This run uses the ASAP7 PDK with modified .lib files. The gates' delay, capacitance and power values were changed, so the results differ from those of the original ASAP7. The other PDK files (.lef, .gds, wire RC) are unchanged.

[src/rtl/par_to_ser.sv]
// par_to_ser: parallel-in, serial-out converter for the single-bit serial link.
//
// Takes a WIDTH-bit word on a valid/ready handshake and sends it one bit per
// accepted beat on a serial valid/ready stream. The final bit of each word is
// flagged with ser_last_o. A new word may be accepted on the same edge that
// transfers the final bit of the current word, so back-to-back words stream
// with no idle cycle.
//
// Parameters:
//   WIDTH     - word width in bits (>= 2)
//   MSB_FIRST - 0: bit 0 is sent first; 1: bit WIDTH-1 is sent first
//
// Ports:
//   clk         - rising-edge clock
//   reset       - asynchronous reset, active low
//   in_valid_i  - producer has a word on in_data_i
//   in_data_i   - parallel word
//   in_ready_o  - word is accepted this cycle if in_valid_i is high
//   ser_valid_o - ser_data_o holds a valid bit
//   ser_data_o  - current serial bit
//   ser_last_o  - current bit is the final bit of the word
//   ser_ready_i - consumer accepts the current bit
module par_to_ser #(
  parameter int WIDTH     = 8,
  parameter bit MSB_FIRST = 1'b0
) (
  input  logic             clk,
  input  logic             reset,
  input  logic             in_valid_i,
  input  logic [WIDTH-1:0] in_data_i,
  output logic             in_ready_o,
  output logic             ser_valid_o,
  output logic             ser_data_o,
  output logic             ser_last_o,
  input  logic             ser_ready_i
);

  localparam int CNT_W = $clog2(WIDTH);
  localparam logic [CNT_W-1:0] LAST_IDX = CNT_W'(WIDTH - 1);

  typedef enum logic {
    IDLE  = 1'b0,
    SHIFT = 1'b1
  } state_t;

  state_t           state_q, state_d;
  logic [WIDTH-1:0] shreg_q, shreg_d;
  logic [CNT_W-1:0] cnt_q,   cnt_d;

  logic             out_bit;
  logic             at_last;
  logic [WIDTH-1:0] shifted;

  // Bit currently at the output end of the shift register.
  assign out_bit = MSB_FIRST ? shreg_q[WIDTH-1] : shreg_q[0];

  // Shift toward the output end with zero fill.
  assign shifted = MSB_FIRST ? {shreg_q[WIDTH-2:0], 1'b0}
                             : {1'b0, shreg_q[WIDTH-1:1]};

  assign at_last = (state_q == SHIFT) && (cnt_q == LAST_IDX);

  // Outputs are gated by state so IDLE always shows a clean, quiet stream.
  assign ser_valid_o = (state_q == SHIFT);
  assign ser_data_o  = (state_q == SHIFT) ? out_bit : 1'b0;
  assign ser_last_o  = at_last;

  // Ready is also raised while the last bit is being taken, which lets the
  // next word load on the same edge (combinational path from ser_ready_i).
  assign in_ready_o = (state_q == IDLE) || (at_last && ser_ready_i);

  always_comb begin
    state_d = state_q;
    shreg_d = shreg_q;
    cnt_d   = cnt_q;
    unique case (state_q)
      IDLE: begin
        if (in_valid_i) begin
          shreg_d = in_data_i;
          cnt_d   = '0;
          state_d = SHIFT;
        end
      end
      SHIFT: begin
        if (ser_ready_i) begin
          if (!at_last) begin
            shreg_d = shifted;
            cnt_d   = cnt_q + CNT_W'(1);
          end else if (in_valid_i) begin
            // Word done and the next one is waiting: reload with no bubble.
            shreg_d = in_data_i;
            cnt_d   = '0;
          end else begin
            shreg_d = shifted;
            cnt_d   = '0;
            state_d = IDLE;
          end
        end
      end
      default: state_d = IDLE;
    endcase
  end

  always_ff @(posedge clk or negedge reset) begin
    if (!reset) begin
      state_q <= IDLE;
      shreg_q <= '0;
      cnt_q   <= '0;
    end else begin
      state_q <= state_d;
      shreg_q <= shreg_d;
      cnt_q   <= cnt_d;
    end
  end

endmodule
[config.mk]
export PLATFORM = asap7
export DESIGN_NAME = par_to_ser
export DESIGN_NICKNAME = d
export VERILOG_FILES = /design/src/rtl/par_to_ser.sv
export SDC_FILE = /design/constraint.sdc
export NUM_CORES = 1
export LEC_CHECK = 0
export BUFFER_PORTS_ARGS = -buffer_cell BUFx4_ASAP7_75t_R
export CAP_MARGIN = 5
export CORE_MARGIN = 1.5
export CORE_UTILIZATION = 45
export CORNER = TC
export CTS_BUF_LIST = BUFx4_ASAP7_75t_R
export DETAILED_ROUTE_END_ITERATION = 10
export PLACE_DENSITY_LB_ADDON = 0.12
export SLEW_MARGIN = 20
export SYNTH_ARGS = -nofsm -noshare
export SYNTH_HDL_FRONTEND = slang
export SYNTH_SLANG_ARGS = --single-unit
export TC_NLDM_LIB_FILES = /design/modified/asap7sc7p5t_AO_RVT_TT_nldm_211120.lib /design/modified/asap7sc7p5t_INVBUF_RVT_TT_nldm_220122.lib /design/modified/asap7sc7p5t_OA_RVT_TT_nldm_211120.lib /design/modified/asap7sc7p5t_SIMPLE_RVT_TT_nldm_211120.lib /design/modified/asap7sc7p5t_SEQ_RVT_TT_nldm_220123.lib
[constraint.sdc]
# times in ps, capacitances in fF
create_clock -name clk -period 260 [get_ports clk]
set_input_delay 26 -clock clk [delete_from_list [all_inputs] [get_ports clk]]
set_output_delay 26 -clock clk [all_outputs]
set_load 1 [all_outputs]
[asap7_excerpts/config.mk]
# From asap7/config.mk (excerpt)
# A value set with ?= is a default, which the design's own settings replace.
export DONT_USE_CELLS          = *x1p*_ASAP7* *xp*_ASAP7*
export DONT_USE_CELLS          += SDF* ICG*
export IO_PLACER_H             ?= M4
export IO_PLACER_V             ?= M5
export MIN_ROUTING_LAYER       ?= M2
export MIN_CLK_ROUTING_LAYER   ?= M4
export MAX_ROUTING_LAYER       ?= M7
[asap7_excerpts/tech.lef]
# From asap7/lef/asap7_tech_1x_201209.lef (excerpt)
LAYER M2
  TYPE ROUTING ;
  DIRECTION HORIZONTAL ;
  WIDTH 0.018 ;
  PITCH 0.045 0.036 ;
END M2
LAYER M3
  TYPE ROUTING ;
  DIRECTION VERTICAL ;
  PITCH 0.036 ;
  WIDTH 0.018 ;
END M3
LAYER M4
  TYPE ROUTING ;
  DIRECTION HORIZONTAL ;
  PITCH 0.048 ;
  WIDTH 0.024 ;
END M4
LAYER M5
  TYPE ROUTING ;
  DIRECTION VERTICAL ;
  PITCH 0.048 ;
  WIDTH 0.024 ;
END M5
LAYER M6
  TYPE ROUTING ;
  DIRECTION HORIZONTAL ;
  PITCH 0.064 ;
  WIDTH 0.032 ;
END M6
LAYER M7
  TYPE ROUTING ;
  DIRECTION VERTICAL ;
  PITCH 0.064 ;
  WIDTH 0.032 ;
  TYPE ROUTING ;
  DIRECTION VERTICAL ;
END M7
# From asap7/lef/asap7sc7p5t_28_R_1x_220121a.lef (excerpt)
SITE asap7sc7p5t
  CLASS CORE ;
  SIZE 0.054 BY 0.270 ;
END asap7sc7p5t
[asap7_excerpts/setRC.tcl]
# From asap7/setRC.tcl (excerpt)
# kohm/um and fF/um, for estimates until the routed wires are extracted.
set_layer_rc -layer M2 -resistance 4.62311E-02 -capacitance 1.84542E-01
set_layer_rc -layer M3 -resistance 3.63251E-02 -capacitance 1.53955E-01
set_layer_rc -layer M4 -resistance 2.03083E-02 -capacitance 1.89434E-01
set_layer_rc -layer M5 -resistance 1.93005E-02 -capacitance 1.71593E-01
set_layer_rc -layer M6 -resistance 1.18619E-02 -capacitance 1.76146E-01
set_layer_rc -layer M7 -resistance 1.25311E-02 -capacitance 1.47030E-01
set_wire_rc -signal -resistance 3.23151E-02 -capacitance 1.73323E-01
set_wire_rc -clock -resistance 5.13971E-02 -capacitance 1.44549E-01
[asap7_excerpts/modified/cells.lib]
/* Modified .lib (not the original ASAP7 values) */
/* An excerpt, not the whole library; the values are the modified ones that the flow read. It holds,
   for a selection of cell families, the type with the most instances after synthesis of run 1. It
   also covers part of the worst setup path after synthesis of run 1. Delay tables are given for
   some arcs of that path, cut to the rows and columns near its slews and loads. Of an arc's
   conditions, only those that set its delay on the path are kept. The other tables are samples, cut
   to their first index points. All files have the units and conditions of the first. Everything
   else is left out. */
/* /design/modified/asap7sc7p5t_AO_RVT_TT_nldm_211120.lib (modified) */
library (asap7sc7p5t_AO_RVT_TT_nldm_211120) {
  delay_model : table_lookup;
  capacitive_load_unit (1,ff);
  leakage_power_unit : "1pW";
  time_unit : "1ps";
  voltage_unit : "1V";
  input_threshold_pct_fall : 50;
  input_threshold_pct_rise : 50;
  nom_voltage : 0.7;
  output_threshold_pct_fall : 50;
  output_threshold_pct_rise : 50;
  slew_lower_threshold_pct_fall : 10;
  slew_lower_threshold_pct_rise : 10;
  slew_upper_threshold_pct_fall : 90;
  slew_upper_threshold_pct_rise : 90;
  lu_table_template (delay_template_7x7_x1) {
    variable_1 : input_net_transition;
    variable_2 : total_output_net_capacitance;
  }
  power_lut_template (power_template_7x7_x1) {
    variable_1 : input_transition_time;
    variable_2 : total_output_net_capacitance;
  }
  cell (AO21x1_ASAP7_75t_R) {
    area : 0.08748;
    pin (Y) {
      direction : output;
      function : "(A1 * A2) + (B)";
      timing () {
        related_pin : "A2";
        timing_sense : positive_unate;
        timing_type : combinational;
        cell_fall (delay_template_7x7_x1) {
          index_1 ("10, 20");
          index_2 ("1.44, 2.88, 5.76, 11.52");
          values ( \
            "15.6385, 19.0729, 25.5403, 38.1207", \
            "17.6548, 21.1505, 27.629, 40.2316" \
          );
        }
      }
    }
    pin (A1) {
      direction : input;
      capacitance : 0.650549;
    }
    pin (A2) {
      direction : input;
      capacitance : 0.666923;
    }
    pin (B) {
      direction : input;
      capacitance : 0.667762;
    }
  }
  cell (AOI22x1_ASAP7_75t_R) {
    area : 0.1458;
    leakage_power () {
      value : 114.622;
    }
    pin (Y) {
      direction : output;
      function : "(!A1 * !B1) + (!A1 * !B2) + (!A2 * !B1) + (!A2 * !B2)";
      timing () {
        related_pin : "B1";
        timing_sense : negative_unate;
        timing_type : combinational;
        when : "(!A1 * A2 * B2)";
        cell_rise (delay_template_7x7_x1) {
          index_1 ("5, 10");
          index_2 ("0.72, 1.44, 2.88");
          values ( \
            "8.39972, 10.2959, 14.0527", \
            "9.35675, 11.2607, 15.0284" \
          );
        }
      }
      internal_power () {
        related_pin : "B2";
        when : "(!A1 * !A2 * B1)";
        rise_power (power_template_7x7_x1) {
          index_1 ("5, 10, 20");
          index_2 ("0.72, 1.44");
          values ( \
            "0.470222, 0.474659", \
            "0.461174, 0.466665", \
            "0.453213, 0.457807" \
          );
        }
      }
    }
    pin (A1) {
      direction : input;
      capacitance : 1.25336;
    }
    pin (A2) {
      direction : input;
      capacitance : 1.4104;
    }
    pin (B1) {
      direction : input;
      capacitance : 1.14362;
    }
    pin (B2) {
      direction : input;
      capacitance : 1.31198;
    }
  }
}
/* /design/modified/asap7sc7p5t_INVBUF_RVT_TT_nldm_220122.lib (modified) */
library (asap7sc7p5t_INVBUF_RVT_TT_nldm_211120) {
  lu_table_template (delay_template_7x7_x1) {
    variable_1 : input_net_transition;
    variable_2 : total_output_net_capacitance;
  }
  cell (BUFx3_ASAP7_75t_R) {
    area : 0.08748;
    pin (Y) {
      direction : output;
      function : "A";
      timing () {
        related_pin : "A";
        timing_sense : positive_unate;
        timing_type : combinational;
        cell_fall (delay_template_7x7_x1) {
          index_1 ("5, 10, 20");
          index_2 ("2.88, 5.76, 11.52");
          values ( \
            "9.62202, 11.539, 14.9305", \
            "10.4889, 12.405, 15.8081", \
            "12.3606, 14.2661, 17.5828" \
          );
        }
      }
    }
    pin (A) {
      direction : input;
      capacitance : 0.661069;
    }
  }
  cell (BUFx6f_ASAP7_75t_R) {
    area : 0.1458;
    leakage_power () {
      value : 405.179;
    }
    pin (Y) {
      direction : output;
      function : "A";
    }
    pin (A) {
      direction : input;
      capacitance : 1.26301;
    }
  }
  cell (INVx1_ASAP7_75t_R) {
    area : 0.04374;
    leakage_power () {
      value : 68.0412;
    }
    pin (Y) {
      direction : output;
      function : "!A";
      timing () {
        related_pin : "A";
        timing_sense : negative_unate;
        timing_type : combinational;
        cell_rise (delay_template_7x7_x1) {
          index_1 ("5, 10, 20");
          index_2 ("0.72, 1.44");
          values ( \
            "5.31851, 7.57776", \
            "6.69851, 8.94424", \
            "8.92676, 11.7568" \
          );
        }
      }
    }
    pin (A) {
      direction : input;
      capacitance : 0.52074;
    }
  }
}
/* /design/modified/asap7sc7p5t_OA_RVT_TT_nldm_211120.lib (modified) */
library (asap7sc7p5t_OA_RVT_TT_nldm_211120) {
  lu_table_template (delay_template_7x7_x1) {
    variable_1 : input_net_transition;
    variable_2 : total_output_net_capacitance;
  }
  cell (OA21x2_ASAP7_75t_R) {
    area : 0.10206;
    leakage_power () {
      value : 129.81;
    }
    pin (Y) {
      direction : output;
      function : "(A1 * B) + (A2 * B)";
      timing () {
        related_pin : "A2";
        timing_sense : positive_unate;
        timing_type : combinational;
        cell_fall (delay_template_7x7_x1) {
          index_1 ("10, 20");
          index_2 ("1.44, 2.88, 5.76");
          values ( \
            "14.8166, 16.8606, 20.2389", \
            "16.6754, 18.7187, 22.1056" \
          );
        }
      }
    }
    pin (A1) {
      direction : input;
      capacitance : 0.560231;
    }
    pin (A2) {
      direction : input;
      capacitance : 0.59074;
    }
    pin (B) {
      direction : input;
      capacitance : 0.578381;
    }
  }
}
/* /design/modified/asap7sc7p5t_SIMPLE_RVT_TT_nldm_211120.lib (modified) */
library (asap7sc7p5t_SIMPLE_RVT_TT_nldm_211120) {
  lu_table_template (delay_template_7x7_x1) {
    variable_1 : input_net_transition;
    variable_2 : total_output_net_capacitance;
  }
  power_lut_template (power_template_7x7_x1) {
    variable_1 : input_transition_time;
    variable_2 : total_output_net_capacitance;
  }
  cell (AND3x1_ASAP7_75t_R) {
    area : 0.08748;
    leakage_power () {
      value : 110.836;
    }
    pin (Y) {
      direction : output;
      function : "(A * B * C)";
      timing () {
        related_pin : "A";
        timing_sense : positive_unate;
        timing_type : combinational;
        cell_rise (delay_template_7x7_x1) {
          index_1 ("5, 10, 20");
          index_2 ("0.72, 1.44");
          values ( \
            "19.9319, 23.3739", \
            "21.1111, 24.5961", \
            "23.7192, 27.1041" \
          );
        }
      }
    }
    pin (A) {
      direction : input;
      capacitance : 0.572062;
    }
    pin (B) {
      direction : input;
      capacitance : 0.536425;
    }
    pin (C) {
      direction : input;
      capacitance : 0.535721;
    }
  }
  cell (NAND2x1_ASAP7_75t_R) {
    area : 0.08748;
    leakage_power () {
      value : 88.4984;
    }
    pin (Y) {
      direction : output;
      function : "(!A) + (!B)";
      timing () {
        related_pin : "A";
        timing_sense : negative_unate;
        timing_type : combinational;
        cell_rise (delay_template_7x7_x1) {
          index_1 ("5, 10, 20");
          index_2 ("0.72, 1.44");
          values ( \
            "5.70741, 7.33772", \
            "6.65088, 8.3347", \
            "8.66289, 10.315" \
          );
        }
      }
      internal_power () {
        related_pin : "B";
        rise_power (power_template_7x7_x1) {
          index_1 ("5, 10, 20");
          index_2 ("0.72, 1.44, 2.88");
          values ( \
            "0.12991, 0.135077, 0.139263", \
            "0.124799, 0.128848, 0.133531", \
            "0.119743, 0.122824, 0.12749" \
          );
        }
      }
    }
    pin (A) {
      direction : input;
      capacitance : 1.0892;
    }
    pin (B) {
      direction : input;
      capacitance : 1.08936;
    }
  }
  cell (NOR3x1_ASAP7_75t_R) {
    area : 0.16038;
    leakage_power () {
      value : 60.8959;
    }
    pin (Y) {
      direction : output;
      function : "(!A * !B * !C)";
      timing () {
        related_pin : "B";
        timing_sense : negative_unate;
        timing_type : combinational;
        cell_fall (delay_template_7x7_x1) {
          index_1 ("10, 20, 40");
          index_2 ("1.44, 2.88");
          values ( \
            "9.51704, 12.7044", \
            "11.7367, 14.9018", \
            "15.5223, 19.4321" \
          );
        }
      }
    }
    pin (A) {
      direction : input;
      capacitance : 1.56585;
    }
    pin (B) {
      direction : input;
      capacitance : 1.52107;
    }
    pin (C) {
      direction : input;
      capacitance : 1.46989;
    }
  }
  cell (OR3x1_ASAP7_75t_R) {
    area : 0.08748;
    leakage_power () {
      value : 81.9928;
    }
    pin (Y) {
      direction : output;
      function : "(A) + (B) + (C)";
      timing () {
        related_pin : "A";
        timing_sense : positive_unate;
        timing_type : combinational;
        cell_rise (delay_template_7x7_x1) {
          index_1 ("5, 10");
          index_2 ("0.72, 1.44, 2.88");
          values ( \
            "10.2446, 12.601, 17.0791", \
            "11.5349, 13.8869, 18.372" \
          );
        }
      }
    }
    pin (A) {
      direction : input;
      capacitance : 0.621084;
    }
    pin (B) {
      direction : input;
      capacitance : 0.580715;
    }
    pin (C) {
      direction : input;
      capacitance : 0.581015;
    }
  }
  cell (TIEHIx1_ASAP7_75t_R) {
    area : 0.04374;
    leakage_power () {
      value : 0.73654;
    }
    pin (H) {
      direction : output;
      function : "1";
    }
  }
  cell (XNOR2x2_ASAP7_75t_R) {
    area : 0.16038;
    leakage_power () {
      value : 245.998;
    }
    pin (Y) {
      direction : output;
      function : "(A * B) + (!A * !B)";
      timing () {
        related_pin : "A";
        timing_sense : positive_unate;
        timing_type : combinational;
        when : "B";
        cell_rise (delay_template_7x7_x1) {
          index_1 ("5, 10");
          index_2 ("1.44, 2.88, 5.76");
          values ( \
            "11.8424, 13.8409, 17.2731", \
            "12.4668, 14.4651, 17.8979" \
          );
        }
      }
    }
    pin (A) {
      direction : input;
      capacitance : 0.924022;
    }
    pin (B) {
      direction : input;
      capacitance : 0.893331;
    }
  }
}
/* /design/modified/asap7sc7p5t_SEQ_RVT_TT_nldm_220123.lib (modified) */
library (asap7sc7p5t_SEQ_RVT_TT_nldm_220123) {
  lu_table_template (delay_template_7x7) {
    variable_1 : input_net_transition;
    variable_2 : total_output_net_capacitance;
  }
  power_lut_template (passive_power_template_7x1) {
    variable_1 : input_transition_time;
  }
  cell (DFFASRHQNx1_ASAP7_75t_R) {
    area : 0.37908;
    leakage_power () {
      value : 253.928;
    }
    pin (QN) {
      direction : output;
      function : "IQN";
      timing () {
        related_pin : "CLK";
        timing_sense : non_unate;
        timing_type : rising_edge;
        cell_rise (delay_template_7x7) {
          index_1 ("5, 10");
          index_2 ("2.88, 5.76, 11.52");
          values ( \
            "41.601, 50.6296, 66.1677", \
            "42.7075, 51.7366, 67.2749" \
          );
        }
      }
    }
    pin (CLK) {
      direction : input;
      capacitance : 0.453641;
      internal_power () {
        when : "(!D * !RESETN * !SETN * !QN)";
        rise_power (passive_power_template_7x1) {
          index_1 ("5, 10, 20");
          values ( \
            "0.178899, 0.176952, 0.173683" \
          );
        }
      }
    }
    pin (D) {
      direction : input;
      capacitance : 0.550445;
    }
    pin (RESETN) {
      direction : input;
      capacitance : 0.724994;
    }
    pin (SETN) {
      direction : input;
      capacitance : 1.05786;
    }
    ff (IQN,IQNN) {
      clear : "!SETN";
      clocked_on : "CLK";
      next_state : "!D";
      preset : "!RESETN";
    }
  }
}
(results with the modified .lib)
Word level (Yosys, flattened, before mapping)
Cells that the tools add are included.
{"block": "op_classes", "multipliers": 0, "muxes": 14, "magnitude_cmp": 0, "shift": 0, "n_eq_ne": 3, "add_sub_neg": 1, "bitwise": 1, "div": 0, "reduce_logical": 4}
{"cell": "2-to-1 mux 8 bit", "count": 4}
{"cell": "case mux 8 bit (2 select lines)", "count": 1}
{"cell": "2-to-1 mux 3 bit", "count": 3}
{"cell": "case mux 3 bit (2 select lines)", "count": 1}
{"cell": "2-to-1 mux 1 bit", "count": 4}
{"cell": "!= test 2 bit, second input constant", "count": 2}
{"cell": "adder 3 x 1 -> 3 bit, second input constant", "count": 1}
{"cell": "equality test 3 bit, second input constant", "count": 1}
{"cell": "logical AND 1 bit", "count": 2}
{"cell": "case mux 1 bit (2 select lines)", "count": 1}
{"cell": "AND reduction 2 bit", "count": 1}
{"cell": "logical OR 1 bit", "count": 1}
{"cell": "inverter 1 bit", "count": 1}
{"block": "word_totals", "mem_count": 0, "in_bits": 12, "out_inout_bits": 4, "rom_bits": 0, "ff_bits": 12, "elab_cells": 26, "latch_bits": 0, "ram_bits": 0}

Depth between registers and ports, before layout
Gate-level depths: netlist of run 1.
{"block": "logic_depth", "ltp_word": 5, "depth_mapped": 5, "depth_no_buf": 4}

Least setup slack after synthesis of run 1
No wires, ideal clock.
{"block": "synth_timing", "path_type": "reg-to-reg", "from": "register cnt_q[0]", "to": "register shreg_q[1]", "t_required_ps": 244.7, "n_path_buf": 1, "stages_incl_launch_ff": 6, "arrival_time_ps": 119.8, "setup_ps": 15.3, "synth_period_minus_slack_ps": 135.1, "setup_slack_ps": 124.9, "path_cell_list": "DFFASRHQNx1 NOR3x1 AO21x1 BUFx3 OA21x2 AOI22x1"}
{"block": "synth_between", "elab_chain_len": 5}
{"element": "start, declared", "line": "48", "source": "logic [CNT_W-1:0] cnt_q, cnt_d;"}
{"element": "start signal, assigned", "line": "112", "source": "cnt_q <= cnt_d;"}
{"element": "equality test 3 bit", "line": "61", "source": "assign at_last = (state_q == SHIFT) && (cnt_q == LAST_IDX);"}
{"element": "logical AND 1 bit", "line": "61"}
{"element": "2-to-1 mux 8 bit", "line": "86", "source": "if (!at_last) begin"}
{"element": "2-to-1 mux 8 bit", "line": "85", "source": "if (ser_ready_i) begin"}
{"element": "case mux 8 bit (2 select lines)", "line": "76", "source": "unique case (state_q)"}
{"element": "end signal, assigned", "line": "111", "source": "shreg_q <= shreg_d;"}
{"element": "end, declared", "line": "47", "source": "logic [WIDTH-1:0] shreg_q, shreg_d;"}
Every way passes these cells. The select of a mux whose other input is x is not followed.
A chain may end at the register's enable or synchronous reset.

Worst setup path after layout of run 1
{"block": "layout_timing", "from": "register cnt_q[0]", "to": "register shreg_q[7]"}
The elaborated chain is that of the path after synthesis.

Cells and area after synthesis of run 1, for the excerpt's cell types
{"cell_type": "DFFASRHQNx1", "count": 12, "total_area_um2": 4.549}
{"cell_type": "NAND2x1", "count": 9, "total_area_um2": 0.787}
{"cell_type": "INVx1", "count": 9, "total_area_um2": 0.394}
{"cell_type": "OA21x2", "count": 7, "total_area_um2": 0.714}
{"cell_type": "AOI22x1", "count": 6, "total_area_um2": 0.875}
{"cell_type": "AO21x1", "count": 4, "total_area_um2": 0.350}
{"cell_type": "XNOR2x2", "count": 2, "total_area_um2": 0.321}
{"cell_type": "AND3x1", "count": 2, "total_area_um2": 0.175}
{"cell_type": "OR3x1", "count": 2, "total_area_um2": 0.175}
{"cell_type": "NOR3x1", "count": 1, "total_area_um2": 0.160}
{"cell_type": "BUFx6f", "count": 1, "total_area_um2": 0.146}
{"cell_type": "BUFx3", "count": 1, "total_area_um2": 0.087}
{"cell_type": "TIEHIx1", "count": 1, "total_area_um2": 0.044}
{"cell_type": "other types (9)", "count": 10, "total_area_um2": 1.094}
{"cell_type": "all cells", "count": 67, "total_area_um2": 9.871}

Cell delays on the worst setup path before layout of run 1
No wires, ideal clock.
{"block": "synth_path_start", "path_type": "reg-to-reg", "launch_clock_arrival_ps": 0.0}
{"cell_type": "DFFASRHQNx1", "pins": "CLK->QN", "edges": "rise->rise", "in_slew_ps": 0.0, "load_fF": 3.52, "cell_delay_ps": 42.5, "t_out_ps": 42.5}
{"cell_type": "NOR3x1", "pins": "B->Y", "edges": "rise->fall", "in_slew_ps": 28.6, "load_fF": 2.42, "cell_delay_ps": 15.7, "t_out_ps": 58.2}
{"cell_type": "AO21x1", "pins": "A2->Y", "edges": "fall->fall", "in_slew_ps": 18.5, "load_fF": 3.55, "cell_delay_ps": 22.3, "t_out_ps": 80.6}
{"cell_type": "BUFx3", "pins": "A->Y", "edges": "fall->fall", "in_slew_ps": 18.8, "load_fF": 9.40, "cell_delay_ps": 16.1, "t_out_ps": 96.7}
{"cell_type": "OA21x2", "pins": "A2->Y", "edges": "fall->fall", "in_slew_ps": 13.0, "load_fF": 1.14, "cell_delay_ps": 14.9, "t_out_ps": 111.7}
{"cell_type": "AOI22x1", "pins": "B1->Y", "edges": "fall->rise", "in_slew_ps": 6.1, "load_fF": 0.55, "cell_delay_ps": 8.2, "t_out_ps": 119.8}
{"block": "synth_path_end", "arrival_time_ps": 119.8, "t_required_ps": 244.7, "setup_slack_ps": 124.9}

(results with the modified .lib)
==> results.py, run 1 <==
metrics = {
    "layout": {
        "antennaDiodeCount": 0,
        "area_growth_pct": 31.9,
        "nets": 109,
        "regArea_um2": 4.55,
        "stdcell_area_um2": 13.0,
        "multi_input_area_um2": 4.58,
        "drive_gt1_share_pct": 36.5,
        "fillerInstances": 111,
    },
    "critical_path": {
        "crit_buf_inv": 0,
        "reg2reg_depth": 4,
        "cp.required_ps": 273,
        "r2r_start": "cnt_q[0]",
        "reg2reg_to": "shreg_q[7]",
        "crit_slowest_cell": "AO21x1",
        "r2r_slack_ps": 88,
        "critPathTopFamily": "compound AO/OA/AOI/OAI gates",
        "cp.arrival_ps": 185,
        "crit_type": "flip-flop to flip-flop",
        "endpoint_kind": "flip-flop",
        "crit_fanout": 15,
        "slowest_delay_ps": 49,
        "cp_cell_sequence": "NOR3x1 > AO21x1 > AND3x1 > AO21x2",
        "start_kind": "flip-flop",
    },
    "placement": {
        "dp_slack_ps": 89.0,
        "post-dp-hpwl_um": 133,
        "gp_congestion": 0.486,
        "portBuffers": 15,
        "post_dp_cell_area_um2": 12.6,
    },
    "pwr": {
        "pwr-share-comb_pct": 47.8,
        "clkPwrFrac_pct": 15.6,
        "vdd_drop_max_mv": 5.01,
        "p_sw_share_pct": 41.5,
        "p_int_uw": 137,
        "netSwitchingPower_uw": 97.1,
        "seqPwrFrac_pct": 36.6,
        "powerDensity_nw_per_um2": 18000,
        "leakagePower_uw": 0.00825,
    },
    "sta": {
        "worst_slack_ps": 88.0,
        "maxSlewViolCount": 0,
        "worst_slew_pin_slew_ps": 89.7,
        "finalCritPeriodShare_pct": 66.2,
        "setup_viol": 0,
        "finalClockSkew_ps": 0.866,
        "slew_headroom_pct": 72.0,
        "clock.fmax_mhz": 5810,
        "setup_tns_ps": 0,
        "hold_violations": 0,
        "post-route-min-period_ps": 172,
        "rsz0062_at_grt": "false",
    },
    "drt": {
        "dr_total_vias": 692,
        "drt_iter0_markers": 40,
        "remaining_drc_errors": 0,
        "antenna_left": 0,
        "wl_per_cell_um": 1.29,
        "totalWireLength_um": 165,
        "vias_per_cell": 5.41,
        "drt_first_pass_iters": 2,
    },
    "synth": {
        "seq_area_frac_synth_pct": 46.1,
        "synth_area_leaders": "DFFASRHQNx1 46%, AOI22x1 8.9%, NAND2x1 8.0%",
        "synth_comb_area_leader": "compound AO/OA/AOI/OAI gates",
        "syn_inst": 67,
        "synth.avg_cell_area_um2": 0.147,
        "synthDistinctLibCells": 22,
        "synth_compound_area_share_pct": 26.7,
        "synth_warnings": 1,
        "synth.largest_area_cell": "DFFASRHQNx1",
        "synth_xor_area_share_pct": 3.25,
        "netlist.area_leader.share_pct": 46.1,
        "synth_flop_cell": "DFFASRHQNx1",
        "synthArstFlopShare_pct": 100,
        "syn_area_um2": 9.87,
        "synthAdderAreaFrac_pct": 0,
        "yosysMostFrequentCell": "DFFASRHQNx1",
        "synth_commonest_cells": "12 x DFFASRHQNx1, 9 x INVx1, 9 x NAND2x1, 7 x OA21x2, 6 x AOI22x1",
        "synth-seq-cells": 12,
        "synth-simple-area-share_pct": 16.4,
    },
    "global_routing": {
        "grt_max_degree": 16,
        "grt_pass1_wl_um": 287,
        "overflow": 0,
        "grt_usage_pct": 3.81,
        "grt_pass1_vias": 664,
    },
    "clock_tree": {
        "insertion_delay_ps": 24,
        "clock-root-buffer": "BUFx4",
        "clkTransAtPathRegs_ps": 9,
        "cts_tree": "done",
        "cts_max_level": 1,
        "cts.sinks": 12,
        "cts_buffer_depth": 2,
        "numCtsBuffers": 3,
    },
    "floorplan": {
        "row_count": 16,
        "die_w_um": 7.68,
        "io-pin-count": 16,
        "initial_core_util_pct": 49.2,
        "die-area_um2": 59.0,
        "die_h_um": 7.68,
        "core_um2": 20.1,
    },
    "worst_hold_path": {
        "hold_path_class": "input port to async pin",
    },
    "outcome": {
        "outcome": "finished, final reports clean",
    },
    "job": {
        "maxCapViolCount": 0,
    },
}
[how the worst max path moves through the flow]
stage / cells after the start / to / from / slack, ps
final: 4 / shreg_q[7] / cnt_q[0] / 88
after global routing: 4 / shreg_q[7] / cnt_q[0] / 84
after CTS: 4 / shreg_q[7] / cnt_q[0] / 88
after detailed placement: 4 / shreg_q[7] / cnt_q[0] / 89
after global placement: 4 / shreg_q[7] / cnt_q[0] / 94
after floorplan: 5 / shreg_q[1] / cnt_q[0] / 125
[stage by stage]
stage               util (%)  hold WS, ps  cells  total power (uW)
CTS                     64.5        0.410    127               236
detailed placement      62.7         26.0    123               199
global placement        62.7         26.2    123               197
global route            64.9         7.45    128               245
finish                  64.9         7.73    128               234
floorplan                  -         12.5     78               177
[timing repair]
item | 4_1_cts | 5_1_grt
endpoints found under the hold margin | 0 | 2
setup buffers | 0 | 0
gates resized for setup | 0 | 0
hold buffers | 0 | 1
setup endpoints to repair | 0 | 0
[per-layer routing]
metal | vias to the layer above | track usage (%) | wire length (um) | share of wire [%]
M1 | 270 | - | - | -
M2 | 368 | 7.80 | 62 | 38
M3 | 42 | 7.20 | 76 | 46
M4 | 12 | 1.83 | 16 | 9.7
M5 | 0 | 1.87 | 10 | 6.1
M6 | 0 | 0 | 0 | 0
M7 | - | 0 | 0 | 0
[logic make-up after synthesis]
family | after synthesis
other cells | 1
flops | 12
simple gates | 17
compound gates | 23
xor+xnor | 2
buf+inv | 12
[final cells by class]
class	count	area share [%]
Clock buffer	3	2.35
Clock inverter	1	0.448
Inverter	10	3.58
Multi-Input combinational cell	42	35.2
Sequential cell	12	34.9
Tap cell	32	7.17
Tie cell	12	4.03
Timing Repair Buffer	16	12.3
[placed cells by master, fill, tap and decap left out, drive strengths merged, types with 2 or more instances in the layout]
master,instances
INV,11
OR3,2
XNOR2,2
AND3,2
AO21,6
NAND2,9
AOI22,6
OA21,7
DFFASRHQN,12
AND2,2
BUF,19
TIEHI,12
[registers in the layout (all words and copies together), names as in the netlist]
register	cells
cnt_q	3
shreg_q	8
ser_valid_o	1
[power groups by stage]
stage	registers, uW	logic [uW]	clock network (uW)
after floorplan	81.8	95.1	0
after global placement	85.4	111	0
after detailed placement	86.6	112	0
after CTS	86.0	113	37.2
after global routing	87.7	118	39.5
final	85.7	112	36.6
No activity file was read; power rests on OpenSTA's default activity.
==> run 2: changes to the inputs <==
- clock period: 260 -> 140 ps (I/O delays scaled with it)
(results with the modified .lib)
==> run 2 against run 1 <==
  * Cell count up 4.7%
  * Global-route usage up 0.61 points
  * Maximum frequency up 26%
  * Clock skew up 0.61 ps
  * Utilization up 2.5 points
  * Via count up 5.2%
  * Clock power up 91%
  * Cell area up 3.9%
  * Sequential share of layout area down 1.3 points
  * First-iteration DRC count down 35%
  * Hold slack worse by 1.8 ps
  * Count of clock-buffer cells in the layout unchanged
  * Critical path type unchanged
==> results.py, run 2 (synthesized netlist as in run 1, its figures left out) <==
metrics = {
    "floorplan": {
        "die_h_um": 7.68,
        "initial_core_util_pct": 49.2,
        "core_um2": 20.1,
        "die_w_um": 7.68,
        "die-area_um2": 59.0,
        "io-pin-count": 16,
        "row_count": 16,
    },
    "layout": {
        "layout_common_cells": "18 x BUFx4, 12 x DFFASRHQNx1, 12 x TIEHIx1",
        "final_common_cell": "BUFx4",
        "antennaDiodeCount": 0,
        "regArea_um2": 4.55,
        "nets": 115,
        "largest_reg_flops": 8,
        "area_growth_pct": 37.1,
        "stdcell_area_um2": 13.5,
        "largest-register": "shreg_q",
        "multi_input_area_um2": 4.58,
        "drive_gt1_share_pct": 40.2,
        "fillerInstances": 101,
    },
    "drt": {
        "wl_m4_um": 19,
        "remaining_drc_errors": 0,
        "m3_length_um": 93,
        "totalWireLength_um": 188,
        "wl_per_cell_um": 1.40,
        "dr_total_vias": 728,
        "vias_per_cell": 5.43,
        "antenna_left": 0,
        "drt_iter0_markers": 26,
        "drt_first_pass_iters": 2,
        "wl_m2_um": 70,
    },
    "critical_path": {
        "start_kind": "flip-flop",
        "cp_common_cell": "AO21x2",
        "crit_slowest_cell": "DFFASRHQNx1",
        "reg2reg_to": "shreg_q[7]",
        "reg2reg_depth": 4,
        "cp.required_ps": 160,
        "r2r_slack_ps": 4,
        "endpoint_kind": "flip-flop",
        "cp_cell_sequence": "AND2x4 > AO21x2 > AND3x1 > AO21x2",
        "crit_fanout": 8,
        "crit_type": "flip-flop to flip-flop",
        "cp.arrival_ps": 156,
        "r2r_start": "ser_valid_o",
        "slowest_delay_ps": 48,
    },
    "sta": {
        "post-route-min-period_ps": 136,
        "hold_violations": 0,
        "slew_headroom_pct": 89.3,
        "maxSlewViolCount": 0,
        "finalClockSkew_ps": 1.48,
        "worst_slew_pin_slew_ps": 34.3,
        "setup_tns_ps": 0,
        "setup_viol": 0,
        "finalCritPeriodShare_pct": 97.3,
        "clock.fmax_mhz": 7340,
        "rsz0062_at_grt": "false",
    },
    "pwr": {
        "clkPwrFrac_pct": 15.3,
        "vdd_drop_max_mv": 12.3,
        "p_sw_share_pct": 41.3,
        "p_int_uw": 269,
        "leakagePower_uw": 0.00902,
        "pwr-share-comb_pct": 51.1,
        "netSwitchingPower_uw": 189,
        "powerDensity_nw_per_um2": 33900,
        "seqPwrFrac_pct": 33.7,
    },
    "global_routing": {
        "overflow": 0,
        "grt_pass1_vias": 758,
        "grt_usage_pct": 4.41,
        "grt_max_degree": 13,
        "grt_pass1_wl_um": 339,
    },
    "clock_tree": {
        "cts_tree": "done",
        "cts_max_level": 1,
        "cts_resized": 0,
        "clkTransAtPathRegs_ps": 10,
        "post-cts-setup-buffers": 0,
        "cts_buffer_depth": 2,
        "cts.sinks": 12,
        "hold_buffers": 2,
        "clock-root-buffer": "BUFx4",
        "insertion_delay_ps": 24,
        "numCtsBuffers": 3,
    },
    "placement": {
        "portBuffers": 15,
        "post-dp-hpwl_um": 150,
        "post_dp_cell_area_um2": 13.0,
        "gp_congestion": 0.475,
    },
    "job": {
        "maxCapViolCount": 0,
    },
    "outcome": {
        "outcome": "finished, final reports clean",
    },
    "worst_hold_path": {
        "hold_path_class": "input port to async pin",
    },
}
==> run 2: worst max path at each step <==
stage / depth (start not counted) / endpoint / from
floorplan: 5 / shreg_q[1] / cnt_q[0]
global placement: 4 / shreg_q[7] / ser_valid_o
detailed placement: 4 / shreg_q[7] / ser_valid_o
CTS: 4 / shreg_q[7] / ser_valid_o
global route: 4 / shreg_q[7] / ser_valid_o
finish: 4 / shreg_q[7] / ser_valid_o
==> run 2: final cells by class <==
| class | count | area share (%) |
|---|---|---|
| Multi-Input combinational cell | 42 | 33.8 |
| Sequential cell | 12 | 33.6 |
| Timing Repair Buffer | 22 | 15.6 |
| Tap cell | 32 | 6.90 |
| Tie cell | 12 | 3.88 |
| Inverter | 10 | 3.45 |
| Clock buffer | 3 | 2.26 |
| Clock inverter | 1 | 0.431 |
==> run 2: through the flow <==
stage	utilization, %	setup slack [ps]	power, uW	instances	hold WS (ps)
2_1_floorplan	-	4.87	329	78	0.456
3_3_place_gp	64.9	8.71	384	128	14.3
3_5_place_dp	64.9	5.72	388	128	14.3
4_1_cts	67.4	4.63	460	134	6.01
5_1_grt	67.4	0.553	479	134	5.50
6_report	67.4	3.75	458	134	5.92
==> run 2: worst max-delay path, delay by kind of cell, from the launching register on <==
family / cells / cell delay (ps)
AOI/OAI and AO/OA: 2 / 39
DFF: 1 / 48
and+or+nand+nor: 2 / 43
==> run 2: power groups by stage <==
stage                     Combinational [uW]  Sequential (uW)  Clock [uW]
after floorplan                          177              152           0
after global placement                   230              155           0
after detailed placement                 233              155           0
after CTS                                235              155        70.1
after global routing                     246              158        75.5
final                                    234              154        69.9
==> run 2: per-layer routing <==
metal  share of wire (%)  global-route usage, %
M2                    37                   9.71
M4                    10                   1.91
M5                   2.7                   1.36
M7                     0                      0
M6                     0                      0
M3                    49                   8.54
